## src/rtl/instr_decode_stage.sv

```systemverilog
// instr_decode_stage: buffered MIPS instruction decode stage.
// {instr, pc} beats enter a small FIFO over valid/ready. The head entry is
// split into R/I/J fields, extended immediates, PC+4, jump target and class.
// Every decoded output reads zero while the FIFO is empty, so the stage presents a NOP.
module instr_decode_stage #(
   parameter int PC_WIDTH = 32,
   parameter int XLEN     = 32,
   parameter int DEPTH    = 2
) (
   input  logic                       clk,
   input  logic                       reset,
   input  logic                       flush,
   input  logic                       in_valid,
   output logic                       in_ready,
   input  logic [31:0]                in_instr,
   input  logic [PC_WIDTH-1:0]        in_pc,
   output logic                       out_valid,
   input  logic                       out_ready,
   output logic [5:0]                 opcode,
   output logic [4:0]                 rs,
   output logic [4:0]                 rt,
   output logic [4:0]                 rd,
   output logic [4:0]                 shamt,
   output logic [5:0]                 funct,
   output logic [15:0]                imm,
   output logic [XLEN-1:0]            imm_sext,
   output logic [XLEN-1:0]            imm_zext,
   output logic [25:0]                address_j,
   output logic [PC_WIDTH-1:0]        pc_plus4,
   output logic [PC_WIDTH-1:0]        jump_target,
   output logic [1:0]                 instr_type,
   output logic [$clog2(DEPTH):0]     count
);

   localparam int AW = $clog2(DEPTH);
   localparam int CW = AW + 1;

   typedef enum logic [1:0] {
      CLS_R   = 2'b00,
      CLS_I   = 2'b01,
      CLS_J   = 2'b10,
      CLS_UNU = 2'b11
   } instr_cls_e;

   logic [31:0]         r_instr_mem [DEPTH];
   logic [PC_WIDTH-1:0] r_pc_mem    [DEPTH];
   logic [AW-1:0]       r_rd_ptr;
   logic [AW-1:0]       r_wr_ptr;
   logic [CW-1:0]       r_count;

   logic                w_push;
   logic                w_pop;
   logic [31:0]         w_head_instr;
   logic [PC_WIDTH-1:0] w_head_pc;
   logic [PC_WIDTH-1:0] w_pc_plus4;
   logic [15:0]         w_imm;
   logic [25:0]         w_addr_j;
   instr_cls_e          w_cls;

   // Handshake status derives only from registered occupancy, so there is no
   // combinational path from out_ready to in_ready.
   assign in_ready  = (r_count < CW'(DEPTH));
   assign out_valid = (r_count != '0);
   assign count     = r_count;

   assign w_push = in_valid && in_ready;
   assign w_pop  = out_valid && out_ready;

   // Entry storage: written on accepted pushes; a push during reset or flush is dropped.
   always_ff @(posedge clk) begin
      if (w_push && !reset && !flush) begin
         r_instr_mem[r_wr_ptr] <= in_instr;
         r_pc_mem[r_wr_ptr]    <= in_pc;
      end
   end

   // Pointer and occupancy control; reset outranks flush, flush outranks handshakes.
   always_ff @(posedge clk) begin
      if (reset) begin
         r_rd_ptr <= '0;
         r_wr_ptr <= '0;
         r_count  <= '0;
      end else if (flush) begin
         r_rd_ptr <= '0;
         r_wr_ptr <= '0;
         r_count  <= '0;
      end else begin
         if (w_push) begin
            r_wr_ptr <= r_wr_ptr + 1'b1;
         end
         if (w_pop) begin
            r_rd_ptr <= r_rd_ptr + 1'b1;
         end
         unique case ({w_push, w_pop})
            2'b10:   r_count <= r_count + 1'b1;
            2'b01:   r_count <= r_count - 1'b1;
            default: r_count <= r_count;
         endcase
      end
   end

   // Head entry, forced to zero while empty so all decoded fields read as a NOP.
   always_comb begin
      w_head_instr = '0;
      w_head_pc    = '0;
      w_pc_plus4   = '0;
      if (out_valid) begin
         w_head_instr = r_instr_mem[r_rd_ptr];
         w_head_pc    = r_pc_mem[r_rd_ptr];
         w_pc_plus4   = w_head_pc + PC_WIDTH'(4);
      end
   end

   assign w_imm    = w_head_instr[15:0];
   assign w_addr_j = w_head_instr[25:0];

   assign opcode    = w_head_instr[31:26];
   assign rs        = w_head_instr[25:21];
   assign rt        = w_head_instr[20:16];
   assign rd        = w_head_instr[15:11];
   assign shamt     = w_head_instr[10:6];
   assign funct     = w_head_instr[5:0];
   assign imm       = w_imm;
   assign address_j = w_addr_j;
   assign imm_sext  = XLEN'($signed(w_imm));
   assign imm_zext  = XLEN'(w_imm);
   assign pc_plus4  = w_pc_plus4;

   // Jump target formed at 32 bits, then truncated so narrow PC builds
   // (PC_WIDTH = 28) keep only the shifted jump address.
   assign jump_target = PC_WIDTH'((32'(w_pc_plus4) & 32'hF000_0000) |
                                  {4'b0000, w_addr_j, 2'b00});

   // Instruction class from the opcode; an empty stage reports R (all zeros).
   always_comb begin
      w_cls = CLS_R;
      if (out_valid) begin
         unique case (w_head_instr[31:26])
            6'h00:        w_cls = CLS_R;
            6'h02, 6'h03: w_cls = CLS_J;
            default:      w_cls = CLS_I;
         endcase
      end
   end

   assign instr_type = w_cls;

endmodule

```

## config.mk

```make
export PLATFORM = asap7
export DESIGN_NAME = instr_decode_stage
export DESIGN_NICKNAME = d
export VERILOG_FILES = /design/src/rtl/instr_decode_stage.sv
export SDC_FILE = /design/constraint.sdc
export NUM_CORES = 1
export LEC_CHECK = 0
export ABC_AREA = 1
export CAP_MARGIN = 20
export CORE_MARGIN = 1
export CORE_UTILIZATION = 58
export CORNER = TC
export DETAILED_ROUTE_END_ITERATION = 6
export DONT_BUFFER_PORTS = 1
export PLACE_DENSITY = 0.79
export SKIP_CTS_REPAIR_TIMING = 1
export SYNTH_ARGS = -nofsm -noshare
export SYNTH_HDL_FRONTEND = slang
export SYNTH_SLANG_ARGS = --single-unit
```

## constraint.sdc

```tcl
# times in ps, capacitances in fF
create_clock -name clk -period 390 [get_ports clk]
set_clock_uncertainty 15 [all_clocks]
set_input_delay 78 -clock clk [delete_from_list [all_inputs] [get_ports clk]]
set_output_delay 78 -clock clk [all_outputs]
set_load 0.5 [all_outputs]
```

## asap7_excerpts/config.mk

```make
# From asap7/config.mk (excerpt)
# A value set with ?= is a default, which the design's own settings replace.
export DONT_USE_CELLS          = *x1p*_ASAP7* *xp*_ASAP7*
export DONT_USE_CELLS          += SDF* ICG*
export IO_PLACER_H             ?= M4
export IO_PLACER_V             ?= M5
export PLACE_DENSITY ?= 0.60
export MIN_ROUTING_LAYER       ?= M2
export MIN_CLK_ROUTING_LAYER   ?= M4
export MAX_ROUTING_LAYER       ?= M7
```

## asap7_excerpts/tech.lef

```lef
# From asap7/lef/asap7_tech_1x_201209.lef (excerpt)
LAYER M1
  TYPE ROUTING ;
  DIRECTION VERTICAL ;
  PITCH 0.036 ;
  WIDTH 0.018 ;
END M1
LAYER M2
  TYPE ROUTING ;
  DIRECTION HORIZONTAL ;
  WIDTH 0.018 ;
  PITCH 0.045 0.036 ;
END M2
LAYER M3
  TYPE ROUTING ;
  DIRECTION VERTICAL ;
  PITCH 0.036 ;
  WIDTH 0.018 ;
END M3
LAYER M4
  TYPE ROUTING ;
  DIRECTION HORIZONTAL ;
  PITCH 0.048 ;
  WIDTH 0.024 ;
END M4
LAYER M5
  TYPE ROUTING ;
  DIRECTION VERTICAL ;
  PITCH 0.048 ;
  WIDTH 0.024 ;
END M5
LAYER M6
  TYPE ROUTING ;
  DIRECTION HORIZONTAL ;
  PITCH 0.064 ;
  WIDTH 0.032 ;
END M6
LAYER M7
  TYPE ROUTING ;
  DIRECTION VERTICAL ;
  PITCH 0.064 ;
  WIDTH 0.032 ;
  TYPE ROUTING ;
  DIRECTION VERTICAL ;
END M7
# From asap7/lef/asap7sc7p5t_28_R_1x_220121a.lef (excerpt)
SITE asap7sc7p5t
  CLASS CORE ;
  SIZE 0.054 BY 0.270 ;
END asap7sc7p5t
```

## asap7_excerpts/setRC.tcl

```tcl
# From asap7/setRC.tcl (excerpt)
# kohm/um and fF/um, for estimates until the routed wires are extracted.
set_layer_rc -layer M2 -resistance 4.62311E-02 -capacitance 1.84542E-01
set_layer_rc -layer M3 -resistance 3.63251E-02 -capacitance 1.53955E-01
set_layer_rc -layer M4 -resistance 2.03083E-02 -capacitance 1.89434E-01
set_layer_rc -layer M5 -resistance 1.93005E-02 -capacitance 1.71593E-01
set_layer_rc -layer M6 -resistance 1.18619E-02 -capacitance 1.76146E-01
set_layer_rc -layer M7 -resistance 1.25311E-02 -capacitance 1.47030E-01
set_wire_rc -signal -resistance 3.23151E-02 -capacitance 1.73323E-01
set_wire_rc -clock -resistance 5.13971E-02 -capacitance 1.44549E-01
```

## asap7_excerpts/cells.lib

```liberty
/* An excerpt, not the whole library; the values are those that the flow read. Cells: for some kinds
   of gate, the type with the most instances after synthesis (run 1). It also covers part of the
   worst setup path after synthesis (run 1). Some of that path's arcs have their delay table, with
   only the index points near the path's slews and loads. Of an arc's conditions, only those that
   set its delay on the path are kept. Further tables are examples, with their first few index
   points only. Units and nominal conditions, the same in each file, are given once. Other cells,
   attributes and tables are omitted. */
/* asap7/lib/NLDM/asap7sc7p5t_AO_RVT_TT_nldm_211120.lib.gz */
library (asap7sc7p5t_AO_RVT_TT_nldm_211120) {
  delay_model : table_lookup;
  capacitive_load_unit (1,ff);
  leakage_power_unit : "1pW";
  time_unit : "1ps";
  voltage_unit : "1V";
  nom_temperature : 25;
  nom_voltage : 0.7;
  operating_conditions (PVT_0P7V_25C) {
    process : 1;
    temperature : 25;
    voltage : 0.7;
  }
  lu_table_template (delay_template_7x7_x1) {
    variable_1 : input_net_transition;
    variable_2 : total_output_net_capacitance;
  }
  cell (AO21x1_ASAP7_75t_R) {
    area : 0.08748;
    leakage_power () {
      value : 121.333;
    }
    pin (Y) {
      direction : output;
      function : "(A1 * A2) + (B)";
    }
    pin (A1) {
      direction : input;
      capacitance : 0.556025;
      rise_capacitance : 0.556025;
      fall_capacitance : 0.547479;
    }
    pin (A2) {
      direction : input;
      capacitance : 0.57002;
      rise_capacitance : 0.57002;
      fall_capacitance : 0.56961;
    }
    pin (B) {
      direction : input;
      capacitance : 0.570737;
      rise_capacitance : 0.56451;
      fall_capacitance : 0.570737;
    }
  }
  cell (AOI21x1_ASAP7_75t_R) {
    area : 0.11664;
    pin (Y) {
      direction : output;
      function : "(!A1 * !B) + (!A2 * !B)";
      timing () {
        related_pin : "B";
        timing_sense : negative_unate;
        timing_type : combinational;
        when : "(A1 * !A2)";
        cell_rise (delay_template_7x7_x1) {
          index_1 ("10, 20, 40");
          index_2 ("5.76, 11.52, 23.04");
          values ( \
            "31.6265, 53.9589, 98.4339", \
            "34.8207, 57.2122, 101.641", \
            "41.5055, 63.7484, 108.211" \
          );
        }
      }
    }
    pin (A1) {
      direction : input;
      capacitance : 1.11252;
      rise_capacitance : 1.09883;
      fall_capacitance : 1.11252;
    }
    pin (A2) {
      direction : input;
      capacitance : 0.963289;
      rise_capacitance : 0.963289;
      fall_capacitance : 0.962465;
    }
    pin (B) {
      direction : input;
      capacitance : 1.13437;
      rise_capacitance : 1.13437;
      fall_capacitance : 1.1324;
    }
  }
}
/* asap7/lib/NLDM/asap7sc7p5t_INVBUF_RVT_TT_nldm_220122.lib.gz */
library (asap7sc7p5t_INVBUF_RVT_TT_nldm_211120) {
  lu_table_template (delay_template_7x7_x1) {
    variable_1 : input_net_transition;
    variable_2 : total_output_net_capacitance;
  }
  cell (BUFx12f_ASAP7_75t_R) {
    area : 0.26244;
    pin (Y) {
      direction : output;
      function : "A";
      timing () {
        related_pin : "A";
        timing_sense : positive_unate;
        timing_type : combinational;
        cell_fall (delay_template_7x7_x1) {
          index_1 ("40, 80");
          index_2 ("5.76, 11.52");
          values ( \
            "27.5888, 30.0249", \
            "35.7581, 38.3931" \
          );
        }
      }
    }
    pin (A) {
      direction : input;
      capacitance : 2.34288;
      rise_capacitance : 2.34288;
      fall_capacitance : 2.34141;
    }
  }
  cell (BUFx2_ASAP7_75t_R) {
    area : 0.0729;
    leakage_power () {
      value : 136.426;
    }
    pin (Y) {
      direction : output;
      function : "A";
      timing () {
        related_pin : "A";
        timing_sense : positive_unate;
        timing_type : combinational;
        cell_rise (delay_template_7x7_x1) {
          index_1 ("80, 160");
          index_2 ("1.44, 2.88");
          values ( \
            "34.9755, 38.488", \
            "44.65, 48.4698" \
          );
        }
        cell_fall (delay_template_7x7_x1) {
          index_1 ("10, 20, 40");
          index_2 ("2.88, 5.76");
          values ( \
            "23.2247, 28.4881", \
            "26.8191, 32.0155", \
            "33.4216, 38.7057" \
          );
        }
      }
    }
    pin (A) {
      direction : input;
      capacitance : 0.534279;
      rise_capacitance : 0.534279;
      fall_capacitance : 0.53423;
    }
  }
  cell (BUFx3_ASAP7_75t_R) {
    area : 0.08748;
    pin (Y) {
      direction : output;
      function : "A";
      timing () {
        related_pin : "A";
        timing_sense : positive_unate;
        timing_type : combinational;
        cell_fall (delay_template_7x7_x1) {
          index_1 ("10, 20, 40");
          index_2 ("5.76, 11.52");
          values ( \
            "24.3236, 30.9962", \
            "27.9728, 34.4761", \
            "34.4179, 41.1153" \
          );
        }
      }
    }
    pin (A) {
      direction : input;
      capacitance : 0.62959;
      rise_capacitance : 0.62959;
      fall_capacitance : 0.629566;
    }
  }
}
/* asap7/lib/NLDM/asap7sc7p5t_SEQ_RVT_TT_nldm_220123.lib */
library (asap7sc7p5t_SEQ_RVT_TT_nldm_220123) {
  lu_table_template (delay_template_7x7) {
    variable_1 : input_net_transition;
    variable_2 : total_output_net_capacitance;
  }
  power_lut_template (passive_power_template_7x1) {
    variable_1 : input_transition_time;
  }
  cell (DFFHQNx1_ASAP7_75t_R) {
    area : 0.2916;
    leakage_power () {
      value : 229.737;
    }
    pin (QN) {
      direction : output;
      function : "IQN";
      timing () {
        related_pin : "CLK";
        timing_sense : non_unate;
        timing_type : rising_edge;
        cell_fall (delay_template_7x7) {
          index_1 ("5, 10");
          index_2 ("2.88, 5.76");
          values ( \
            "58.9449, 71.3712", \
            "60.6831, 73.1098" \
          );
        }
      }
    }
    pin (CLK) {
      direction : input;
      capacitance : 0.474736;
      rise_capacitance : 0.474467;
      fall_capacitance : 0.474736;
      internal_power () {
        when : "(!D * !QN)";
        fall_power (passive_power_template_7x1) {
          index_1 ("5, 10, 20");
          values ( \
            "0.573837, 0.570405, 0.564506" \
          );
        }
      }
    }
    pin (D) {
      direction : input;
      capacitance : 0.558822;
      rise_capacitance : 0.558822;
      fall_capacitance : 0.555706;
    }
    ff (IQN,IQNN) {
      clocked_on : "CLK";
      next_state : "!D";
    }
  }
}
/* asap7/lib/NLDM/asap7sc7p5t_SIMPLE_RVT_TT_nldm_211120.lib.gz */
library (asap7sc7p5t_SIMPLE_RVT_TT_nldm_211120) {
  cell (NAND2x1_ASAP7_75t_R) {
    area : 0.08748;
    leakage_power () {
      value : 91.2355;
    }
    pin (Y) {
      direction : output;
      function : "(!A) + (!B)";
    }
    pin (A) {
      direction : input;
      capacitance : 0.990183;
      rise_capacitance : 0.990183;
      fall_capacitance : 0.953971;
    }
    pin (B) {
      direction : input;
      capacitance : 0.990331;
      rise_capacitance : 0.988843;
      fall_capacitance : 0.990331;
    }
  }
  cell (NOR2x1_ASAP7_75t_R) {
    area : 0.08748;
    leakage_power () {
      value : 82.0628;
    }
    pin (Y) {
      direction : output;
      function : "(!A * !B)";
    }
    pin (A) {
      direction : input;
      capacitance : 1.00136;
      rise_capacitance : 0.963743;
      fall_capacitance : 1.00136;
    }
    pin (B) {
      direction : input;
      capacitance : 1.01718;
      rise_capacitance : 1.01718;
      fall_capacitance : 1.01471;
    }
  }
}
```

# Cells and area after synthesis (run 1), for the excerpt's cell types
[synth_cells_by_type]
columns = ["lib_cell", "n", "area_um2"]
rows = [
  ["NOR2x1", 227, 19.858],
  ["BUFx2", 179, 13.049],
  ["AO21x1", 178, 15.571],
  ["DFFHQNx1", 133, 38.783],
  ["NAND2x1", 77, 6.736],
  ["AOI21x1", 43, 5.016],
  ["BUFx3", 4, 0.350],
  ["BUFx12f", 2, 0.525],
  ["types not in the excerpt (19)", 183, 16.898],
  ["all cells", 1026, 116.786],
]

# Slew, load and delay along the worst setup path after synthesis (run 1)
# Ideal clock, no wire load.
[synth_launch]
kind = "register -> output"
launch_clk_at_ps = 0.0
[synth_path_arcs]
columns = ["lib_cell", "pins", "edges", "input_slew_ps", "load_fF", "arc_delay_ps"]
rows = [
  ["DFFHQNx1", "CLK -> QN", "rise -> fall", 0.0, 5.37, 67.9],
  ["BUFx12f", "A -> Y", "fall -> fall", 50.6, 10.20, 31.7],
  ["BUFx6f", "A -> Y", "fall -> fall", 12.9, 8.45, 22.7],
  ["BUFx3", "A -> Y", "fall -> fall", 14.3, 6.46, 26.7],
  ["BUFx2", "A -> Y", "fall -> fall", 19.0, 5.63, 31.4],
  ["BUFx2", "A -> Y", "fall -> fall", 23.3, 5.70, 33.0],
  ["AO21x1", "A2 -> Y", "fall -> fall", 23.6, 1.13, 26.0],
  ["AOI21x1", "B -> Y", "fall -> rise", 12.8, 11.72, 55.6],
  ["BUFx2", "A -> Y", "rise -> rise", 106.6, 0.50, 35.8],
]
[synth_path_end]
t_arrival_ps = 330.9
t_required_ps = 297.0
setup_slack_ps = -33.9

==> results_dict.tcl, run 1 <==
set metrics [dict create \
    clk_latency_ps 83 \
    rsz0062_at_grt "yes" \
    place_hpwl_um 1500 \
    start_kind "flop" \
    grt_max_degree 81 \
    synth_seq_cells 133 \
    antenna_cells 0 \
    cp_max_fo 9 \
    grt_pass1_vias 6781 \
    routed_wirelength_um 2270 \
    final_common_cell "NOR2x1" \
    hold_violations 0 \
    vias 8185 \
    cts_sinks 133 \
    io_pins 277 \
    wl_per_cell_um 1.81 \
    rows 52 \
    synth_top_area_share 0.332 \
    dieArea_um2 262 \
    clkSlewWorstSetupHoldPaths_ps 17 \
    maxClockFrequency_ghz 2.10 \
    min-delay-path-class "input port to flop" \
    wl_m2_um 843 \
    vdd_drop_max_mv 3.61 \
    drt_first_pass_iters 3 \
    syn_avg_cell_area_um2 0.114 \
    die_w_um 16.2 \
    cts_buffers 17 \
    multiInputGateArea_um2 61.4 \
    maxSlewHeadroom 0.306 \
    min_path_cells 2 \
    finalPower_w 0.00154 \
    grt_pass1_wl_um 3210 \
    track_usage 0.0934 \
    routed-wl-m4_um 268 \
    synthArstFlopShare 0 \
    vias_per_cell 6.54 \
    status "finished, violations left" \
    cp-end-kind "primary output" \
    regArea_um2 38.8 \
    ant_nets 0 \
    final_nets 1204 \
    clockBufferDepth 2 \
    post-route-drc-count 0 \
    h-tree-depth 4 \
    drt_iter0_drc 199 \
    wl_m3_um 1080 \
    start_util 0.588 \
    yosys-top-cells-area "DFFHQNx1 (33%), NOR2x1 (17%), AO21x1 (13%)" \
    yosys.area.top_type "DFFHQNx1" \
    min_period_ps 476 \
    final_cell_mix "NOR2x1 (225), AO21x1 (178), BUFx2 (178)" \
    tightest_slew_ps 222 \
    power_density_mw_per_mm2 11400 \
    fin_crit_sh 1.22 \
    required_ps 297 \
    synth_cell_types 27 \
    grt_remaining_overflow 0 \
    root_buffer "BUFx4" \
    yosysWarnings 1 \
    core_um2 199 \
    port_buffers 0 \
    slew_violations 0 \
    p_leak_nw 117 \
    drv_cap 0 \
    design_area_um2 135 \
    reg2regPathDepth 6 \
    worst_slack_ps -86.3 \
    tritoncts "built" \
    path_class "flop to primary output" \
    yosys_most_used_dff "DFFHQNx1" \
    gp_congestion 0.579 \
    fp.dieH_um 16.2 \
    fillers 971 \
    ys_seq_area_frac 0.332 \
    drive_gt1_frac 0.320 \
    violations "setup timing" \
    setup_violations 124 \
    syn-instance-count 1026 \
    placed_area_um2 113 \
    syn_area_um2 117 \
    worstPathArrival_ps 383 \
    area_delta_synth_final_pct 15.8 \
]
-- routing by layer --
layer | global-route usage | up-vias | share of wire
M7 | 0 | - | 0
M6 | 0 | 0 | 0
M5 | 0.0361 | 0 | 0.034
M4 | 0.0527 | 195 | 0.12
M3 | 0.163 | 453 | 0.48
M2 | 0.212 | 4197 | 0.37
M1 | - | 3340 | -
-- cell type report --
type,count,area share
Sequential cell,133,0.287
Timing Repair Buffer,262,0.168
Inverter,56,0.0193
Tap cell,104,0.0224
Multi-Input combinational cell,647,0.454
Clock buffer,22,0.0346
Tie cell,18,0.00582
Clock inverter,10,0.00873
-- cells in the mapped netlist, types with 7 or more instances --
library cell	n
AND3x1	17
DFFHQNx1	133
NAND3x1	7
NAND2x1	77
AOI21x1	43
AO21x1	178
BUFx2	179
NOR2x1	227
NAND2x2	11
NOR2x2	9
AND2x2	30
OAI21x1	31
INVx1	52
-- metrics by stage --
step | hold WS, ps | worst slack (ps) | util | TNS, ps | instances
final | 2.92 | -86.3 | 0.681 | -3978 | 1252
after floorplan | 47.7 | -0.489 | - | -10.3 | 1043
after CTS | -19.9 | -90.6 | 0.598 | -6009 | 1058
after global placement | 52.4 | 4.00 | 0.568 | 0 | 1026
after detailed placement | 54.1 | -0.593 | 0.568 | -0.593 | 1026
after global routing | -1.03 | -101 | 0.681 | -6186 | 1252
-- final timing paths --
path	to	startpoint	slack, ps
worst min-delay path	r_pc_mem[0][9]	in_pc[9]	3
worst max register to register	r_instr_mem[1][3]	count[1]	47
worst max-delay path	pc_plus4[21]	flop	-86
worst min register to register	flop	r_rd_ptr	52
-- sequential cells by signal, indices dropped and copies added, names as in the netlist, named ones only --
name         cells
r_instr_mem     64
r_pc_mem        64
count            2
r_rd_ptr         1
r_wr_ptr         1
-- worst max-delay path: stages, from the launching register on --
cell	delay (ps)
DFFHQNx3	80
BUFx6f	31
BUFx8	31
NAND2x1	15
OAI21x1	20
NOR2x1	18
AND2x2	28
NAND2x1	14
NOR2x2	22
AO21x1	28
NOR2x2	11
-- where the power goes --
part	internal, W	total [W]	switching, W
sequential	0.000560	0.000640	0.0000806
clock	0.000265	0.000445	0.000180
combinational	0.000247	0.000453	0.000206
-- logic make-up (layout without fill, tap and decap cells) --
logic type             after synthesis  in the layout  synth area share
AOI/OAI and AO/OA                  260            260             0.215
buffers and inverters              245            350             0.145
DFF                                133            133             0.332
other                                1             18          0.000375
and+or+nand+nor                    387            387             0.307
(Power assumes the default switching activity.)
==> run 2, diff against run 1 <==
CORE_UTILIZATION = 40   (was 58)
PLACE_DENSITY = not set   (was 0.79)
SETUP_SLACK_MARGIN = 40.0   (was not set)
SLEW_MARGIN = 30   (was not set)
==> run 2 against run 1 <==
  * The flow still finishes with violations (setup timing)
  * Flip-flop and latch count stayed put
  * Clock power is 7.2% higher
  * Via count is 1.4% lower
  * Non-clock buffer count is 12 higher
  * Hold slack better by 2.3 ps
  * Critical endpoint is now pc_plus4[25]
  * Highest routed layer unchanged
==> results_dict.tcl, run 2 (synthesis results as in run 1) <==
set metrics [dict create \
    maxClockFrequency_ghz 2.09 \
    holdPathEnd "r_instr_mem[0][2]" \
    finalPower_w 0.00157 \
    rsz0062_at_grt "yes" \
    required_ps 297 \
    drt_iter0_drc 127 \
    final_common_cell "NOR2x1" \
    root_buffer "BUFx4" \
    crit_chain "BUFx12f -> BUFx12f -> OAI21x1 -> NOR2x1 -> NAND2x1 -> NOR2x2 -> NAND2x2 -> INVx2 -> AOI21x1 -> NOR2x2" \
    clockBufferDepth 2 \
    wl_per_cell_um 1.83 \
    port_buffers 0 \
    io_pins 277 \
    dieArea_um2 364 \
    internal-power_w 0.00110 \
    clk_latency_ps 84 \
    die_w_um 19.1 \
    drv_cap 0 \
    clkSlewWorstSetupHoldPaths_ps 16 \
    grt_pass1_wl_um 3400 \
    min_period_ps 478 \
    area_delta_synth_final_pct 18.0 \
    routed_wirelength_um 2360 \
    min_path_cells 2 \
    slew_violations 0 \
    worst_slack_ps -88.0 \
    critPathBufInv 3 \
    gp_congestion 0.549 \
    path_class "flop to primary output" \
    ant_nets 0 \
    cts_sinks 133 \
    hold_ws_ps 5.21 \
    final_cell_mix "NOR2x1 (223), BUFx2 (194), AO21x1 (178)" \
    rows 62 \
    pwr-share-comb 0.291 \
    vias 8072 \
    rr_startpoint "count[1]" \
    slowest_delay_ps 73 \
    drive_gt1_frac 0.335 \
    tritoncts "built" \
    post-route-drc-count 0 \
    start_util 0.410 \
    setup_violations 165 \
    grt_pass1_vias 6675 \
    reg2reg_slack_ps 79 \
    antenna_cells 0 \
    tightest_slew_ps 157 \
    min_from "in_instr[2]" \
    fp.dieH_um 19.1 \
    reg2regPathDepth 6 \
    cp_slowest_cell "DFFHQNx3" \
    min-delay-path-class "input port to flop" \
    cp-end-kind "primary output" \
    fin_crit_sh 1.23 \
    grt_remaining_overflow 0 \
    drt_first_pass_iters 3 \
    place_hpwl_um 1690 \
    h-tree-depth 4 \
    clkPwrFrac 0.303 \
    power_density_mw_per_mm2 11400 \
    grt_max_degree 67 \
    vdd_drop_max_mv 4.80 \
    maxSlewHeadroom 0.511 \
    pwr-share-seq 0.406 \
    p_sw_frac 0.303 \
    p_leak_nw 120 \
    p_switching_w 0.000477 \
    hold_violations 0 \
    core_um2 285 \
    cp_top_family "simple AND/OR/NAND/NOR gates" \
    vias_per_cell 6.29 \
    violations "setup timing" \
    track_usage 0.0743 \
    final_nets 1216 \
    timing.rr.end "r_pc_mem[0][21]" \
    cts_buffers 17 \
    status "finished, violations left" \
    cp_max_fo 19 \
    worstPathArrival_ps 385 \
    start_kind "flop" \
]
==> run 2: cell count changes in the layout (fill, tap and decap cells not counted), sizes merged <==
cell and delta:
BUF +12
==> run 2: layout make-up <==
type	count	area, um^2
multi-input combinational	647	62.2
tie	18	0.787
clock inverter	10	1.36
clock buffer	22	4.96
timing repair buffer	274	23.4
inverter	56	2.62
tap	124	3.62
fill	1509	147
sequential	133	38.8
==> run 2: power groups by stage <==
stage	Clock (W)	Sequential [W]	Combinational, W
after floorplan	0	0.000643	0.000340
after global placement	0	0.000650	0.000368
after detailed placement	0	0.000650	0.000370
after CTS	0.000484	0.000638	0.000372
after global routing	0.000496	0.000644	0.000483
final	0.000477	0.000638	0.000459
==> run 2: worst max path at each step <==
stage / to / slack (ps) / startpoint / cells past startpoint
detailed placement: pc_plus4[25] / -5 / flop / 9
finish: pc_plus4[25] / -88 / flop / 10
CTS: pc_plus4[25] / -98 / flop / 9
floorplan: imm[15] / -0.5 / flop / 8
global route: pc_plus4[25] / -106 / flop / 10
global placement: jump_target[31] / -2 / flop / 10
==> run 2: per-layer routing <==
metal  track usage  up-vias  share of wire  routed length, um
M4          0.0435      222          0.082                193
M7               0        -              0                  0
M5          0.0300        0          0.034                 81
M3           0.137      340           0.48               1120
M2           0.156     4147           0.41                961
M6               0        0              0                  0
M1               -     3363              -                  -
==> run 2: metrics by stage <==
step	cells	area [um^2]	TNS [ps]	worst slack, ps	utilization
after floorplan	1043	119	-10.3	-0.489	-
after global placement	1046	114	-5.65	-2.05	0.401
after detailed placement	1046	114	-16.5	-4.59	0.401
after CTS	1078	120	-7048	-98.5	0.423
after global routing	1284	138	-6868	-106	0.484
final	1284	138	-4545	-88.0	0.484
==> run 2: worst register-to-register path, stage by stage (launching register included) <==
cell	delay, ps
DFFHQNx2	71
AND2x2	31
AND3x1	34
BUFx6f	49
NOR2x1	60
AO21x1	26
BUFx2	20
==> run 3, diff against run 2 <==
clock period = 460 ps   (was 390 ps; I/O delays follow)
==> run 3 against run 2 <==
  * The run still ends with setup timing unresolved
  * Highest routed layer unchanged
  * First-iteration DRC count up 15%
  * Power down 20%
  * Register-to-register slack better by 84 ps
  * Utilization down 4.3 points
  * Critical endpoint is now pc_plus4[30]
  * Global-route usage down 0.14 points
  * Sequential share of layout area up 2.7 points
==> results_dict.tcl, run 3 (synthesis results as in run 1) <==
set metrics [dict create \
    status "finished, violations left" \
    violations "setup timing" \
    routed_wirelength_um 2260 \
    path_class "flop to primary output" \
    track_usage 0.0729 \
    worstPathArrival_ps 386 \
    worst_slack_ps -33.5 \
    setup_violations 30 \
    p_leak_nw 106 \
    wl_m3_um 1000 \
    crit_path_frequent_cell "NOR2x1" \
    post-route-drc-count 0 \
    drv_cap 0 \
    port_buffers 0 \
    reg2reg_slack_ps 163 \
    routed-wl-m4_um 204 \
    critPathBufInv 2 \
    maxSlewHeadroom 0.456 \
    required_ps 353 \
    power_density_mw_per_mm2 10100 \
    clk_latency_ps 83 \
    slew_violations 0 \
    cp-endpoint "pc_plus4[30]" \
    fillers 1480 \
    cp_slowest_cell "DFFHQNx3" \
    rsz0062_at_grt "yes" \
    post-route-util 0.442 \
    wl_per_cell_um 2.00 \
    timing.rr.end "r_instr_mem[0][10]" \
    vias 7387 \
    final_cell_mix "NOR2x1 (221), AO21x1 (178), DFFHQNx1 (130)" \
    core_um2 285 \
    highest_layer "M5" \
    grt_pass1_vias 6419 \
    wl_m2_um 949 \
    cts_buffers 17 \
    crit_chain "BUFx12f -> BUFx12f -> NOR2x1 -> NOR2x2 -> NAND2x2 -> NOR2x2 -> NAND2x2 -> NOR2x1 -> AO21x1 -> NOR2x1" \
    rows 62 \
    die_w_um 19.1 \
    slowest_delay_ps 86 \
    grt_pass1_wl_um 3340 \
    drt_iter0_drc 146 \
    io_pins 277 \
    tightest_slew_ps 174 \
    final_nets 1063 \
    vdd_drop_max_mv 2.92 \
    grt_remaining_overflow 0 \
    cp-end-kind "primary output" \
    cp_top_family "simple AND/OR/NAND/NOR gates" \
    rr_startpoint "count[1]" \
    area_delta_synth_final_pct 7.65 \
    cp.depth 10 \
    vias_per_cell 6.53 \
    grt_max_degree 69 \
    gp_congestion 0.541 \
    drt_first_pass_iters 3 \
    reg2regPathDepth 5 \
    antenna_cells 0 \
    hold_violations 0 \
    ant_nets 0 \
    min_period_ps 493 \
    h-tree-depth 4 \
    start_util 0.410 \
    dieArea_um2 364 \
    dp_slack_ps 43.7 \
    min-delay-path-class "input port to flop" \
    clockBufferDepth 2 \
    start_kind "flop" \
    maxClockFrequency_ghz 2.03 \
    root_buffer "BUFx4" \
    cts_sinks 133 \
    fp.dieH_um 19.1 \
    place_hpwl_um 1630 \
    drive_gt1_frac 0.232 \
    cp_max_fo 16 \
    tritoncts "built" \
    clkSlewWorstSetupHoldPaths_ps 14 \
    final_common_cell "NOR2x1" \
    fin_crit_sh 1.07 \
]
## run 3: cell types whose count changed in the layout (fill, tap and decap cells not counted), sizes merged
| cell | before | now |
|---|---|---|
| BUF | 296 | 148 |
| INV | 65 | 60 |
## run 3: worst reg2reg max path: cells and delay by family, from the launching register on
family                 cells  stage delay (ps)
AOI/OAI and AO/OA          1               27
buffers and inverters      1               33
DFF                        1               70
and+or+nand+nor            3              144
## run 3: layout make-up
| cell class | instances | area, um^2 | share of cell area |
|---|---|---|---|
| clock buffer | 27 | 5.67 | 0.0451 |
| clock inverter | 5 | 0.685 | 0.00545 |
| inverter | 56 | 2.60 | 0.0206 |
| multi-input combinational | 647 | 61.8 | 0.492 |
| sequential | 133 | 38.8 | 0.309 |
| tap | 124 | 3.62 | 0.0288 |
| tie | 18 | 0.787 | 0.00626 |
| timing repair buffer | 121 | 11.7 | 0.0930 |
## run 3: where the power goes
| group | switching [W] | internal [W] | total, W |
|---|---|---|---|
| logic | 0.000159 | 0.000158 | 0.000316 |
| registers | 0.0000661 | 0.000475 | 0.000541 |
| clock network | 0.000145 | 0.000262 | 0.000407 |
## run 3: how the worst min path moves through the flow
stage	start	end	slack (ps)	cells after the start
2_1_floorplan	r_rd_ptr	flop	48	2
3_3_place_gp	r_rd_ptr	r_rd_ptr	53	2
3_5_place_dp	r_rd_ptr	r_rd_ptr	54	2
4_1_cts	in_instr[24]	r_instr_mem[1][24]	-10	1
5_1_grt	in_valid	count[1]	5	2
6_report	in_valid	count[1]	11	2
## run 3: per-layer routing
metal / up-vias / track usage
M1: 3058 / -
M2: 3792 / 0.160
M3: 347 / 0.128
M4: 190 / 0.0413
M5: 0 / 0.0325
M6: 0 / 0
M7: - / 0
## run 3: through the flow
stage / power (W) / cells / instance area (um^2) / setup TNS (ps) / hold slack, ps
after global placement: 0.000840 / 1001 / 109 / 0 / 52.6
after floorplan: 0.000831 / 1043 / 118 / 0 / 47.7
after CTS: 0.00125 / 1033 / 116 / -1033 / -9.76
after detailed placement: 0.000841 / 1001 / 109 / 0 / 54.0
final: 0.00126 / 1131 / 126 / -728 / 10.9
after global routing: 0.00130 / 1131 / 126 / -1358 / 4.85
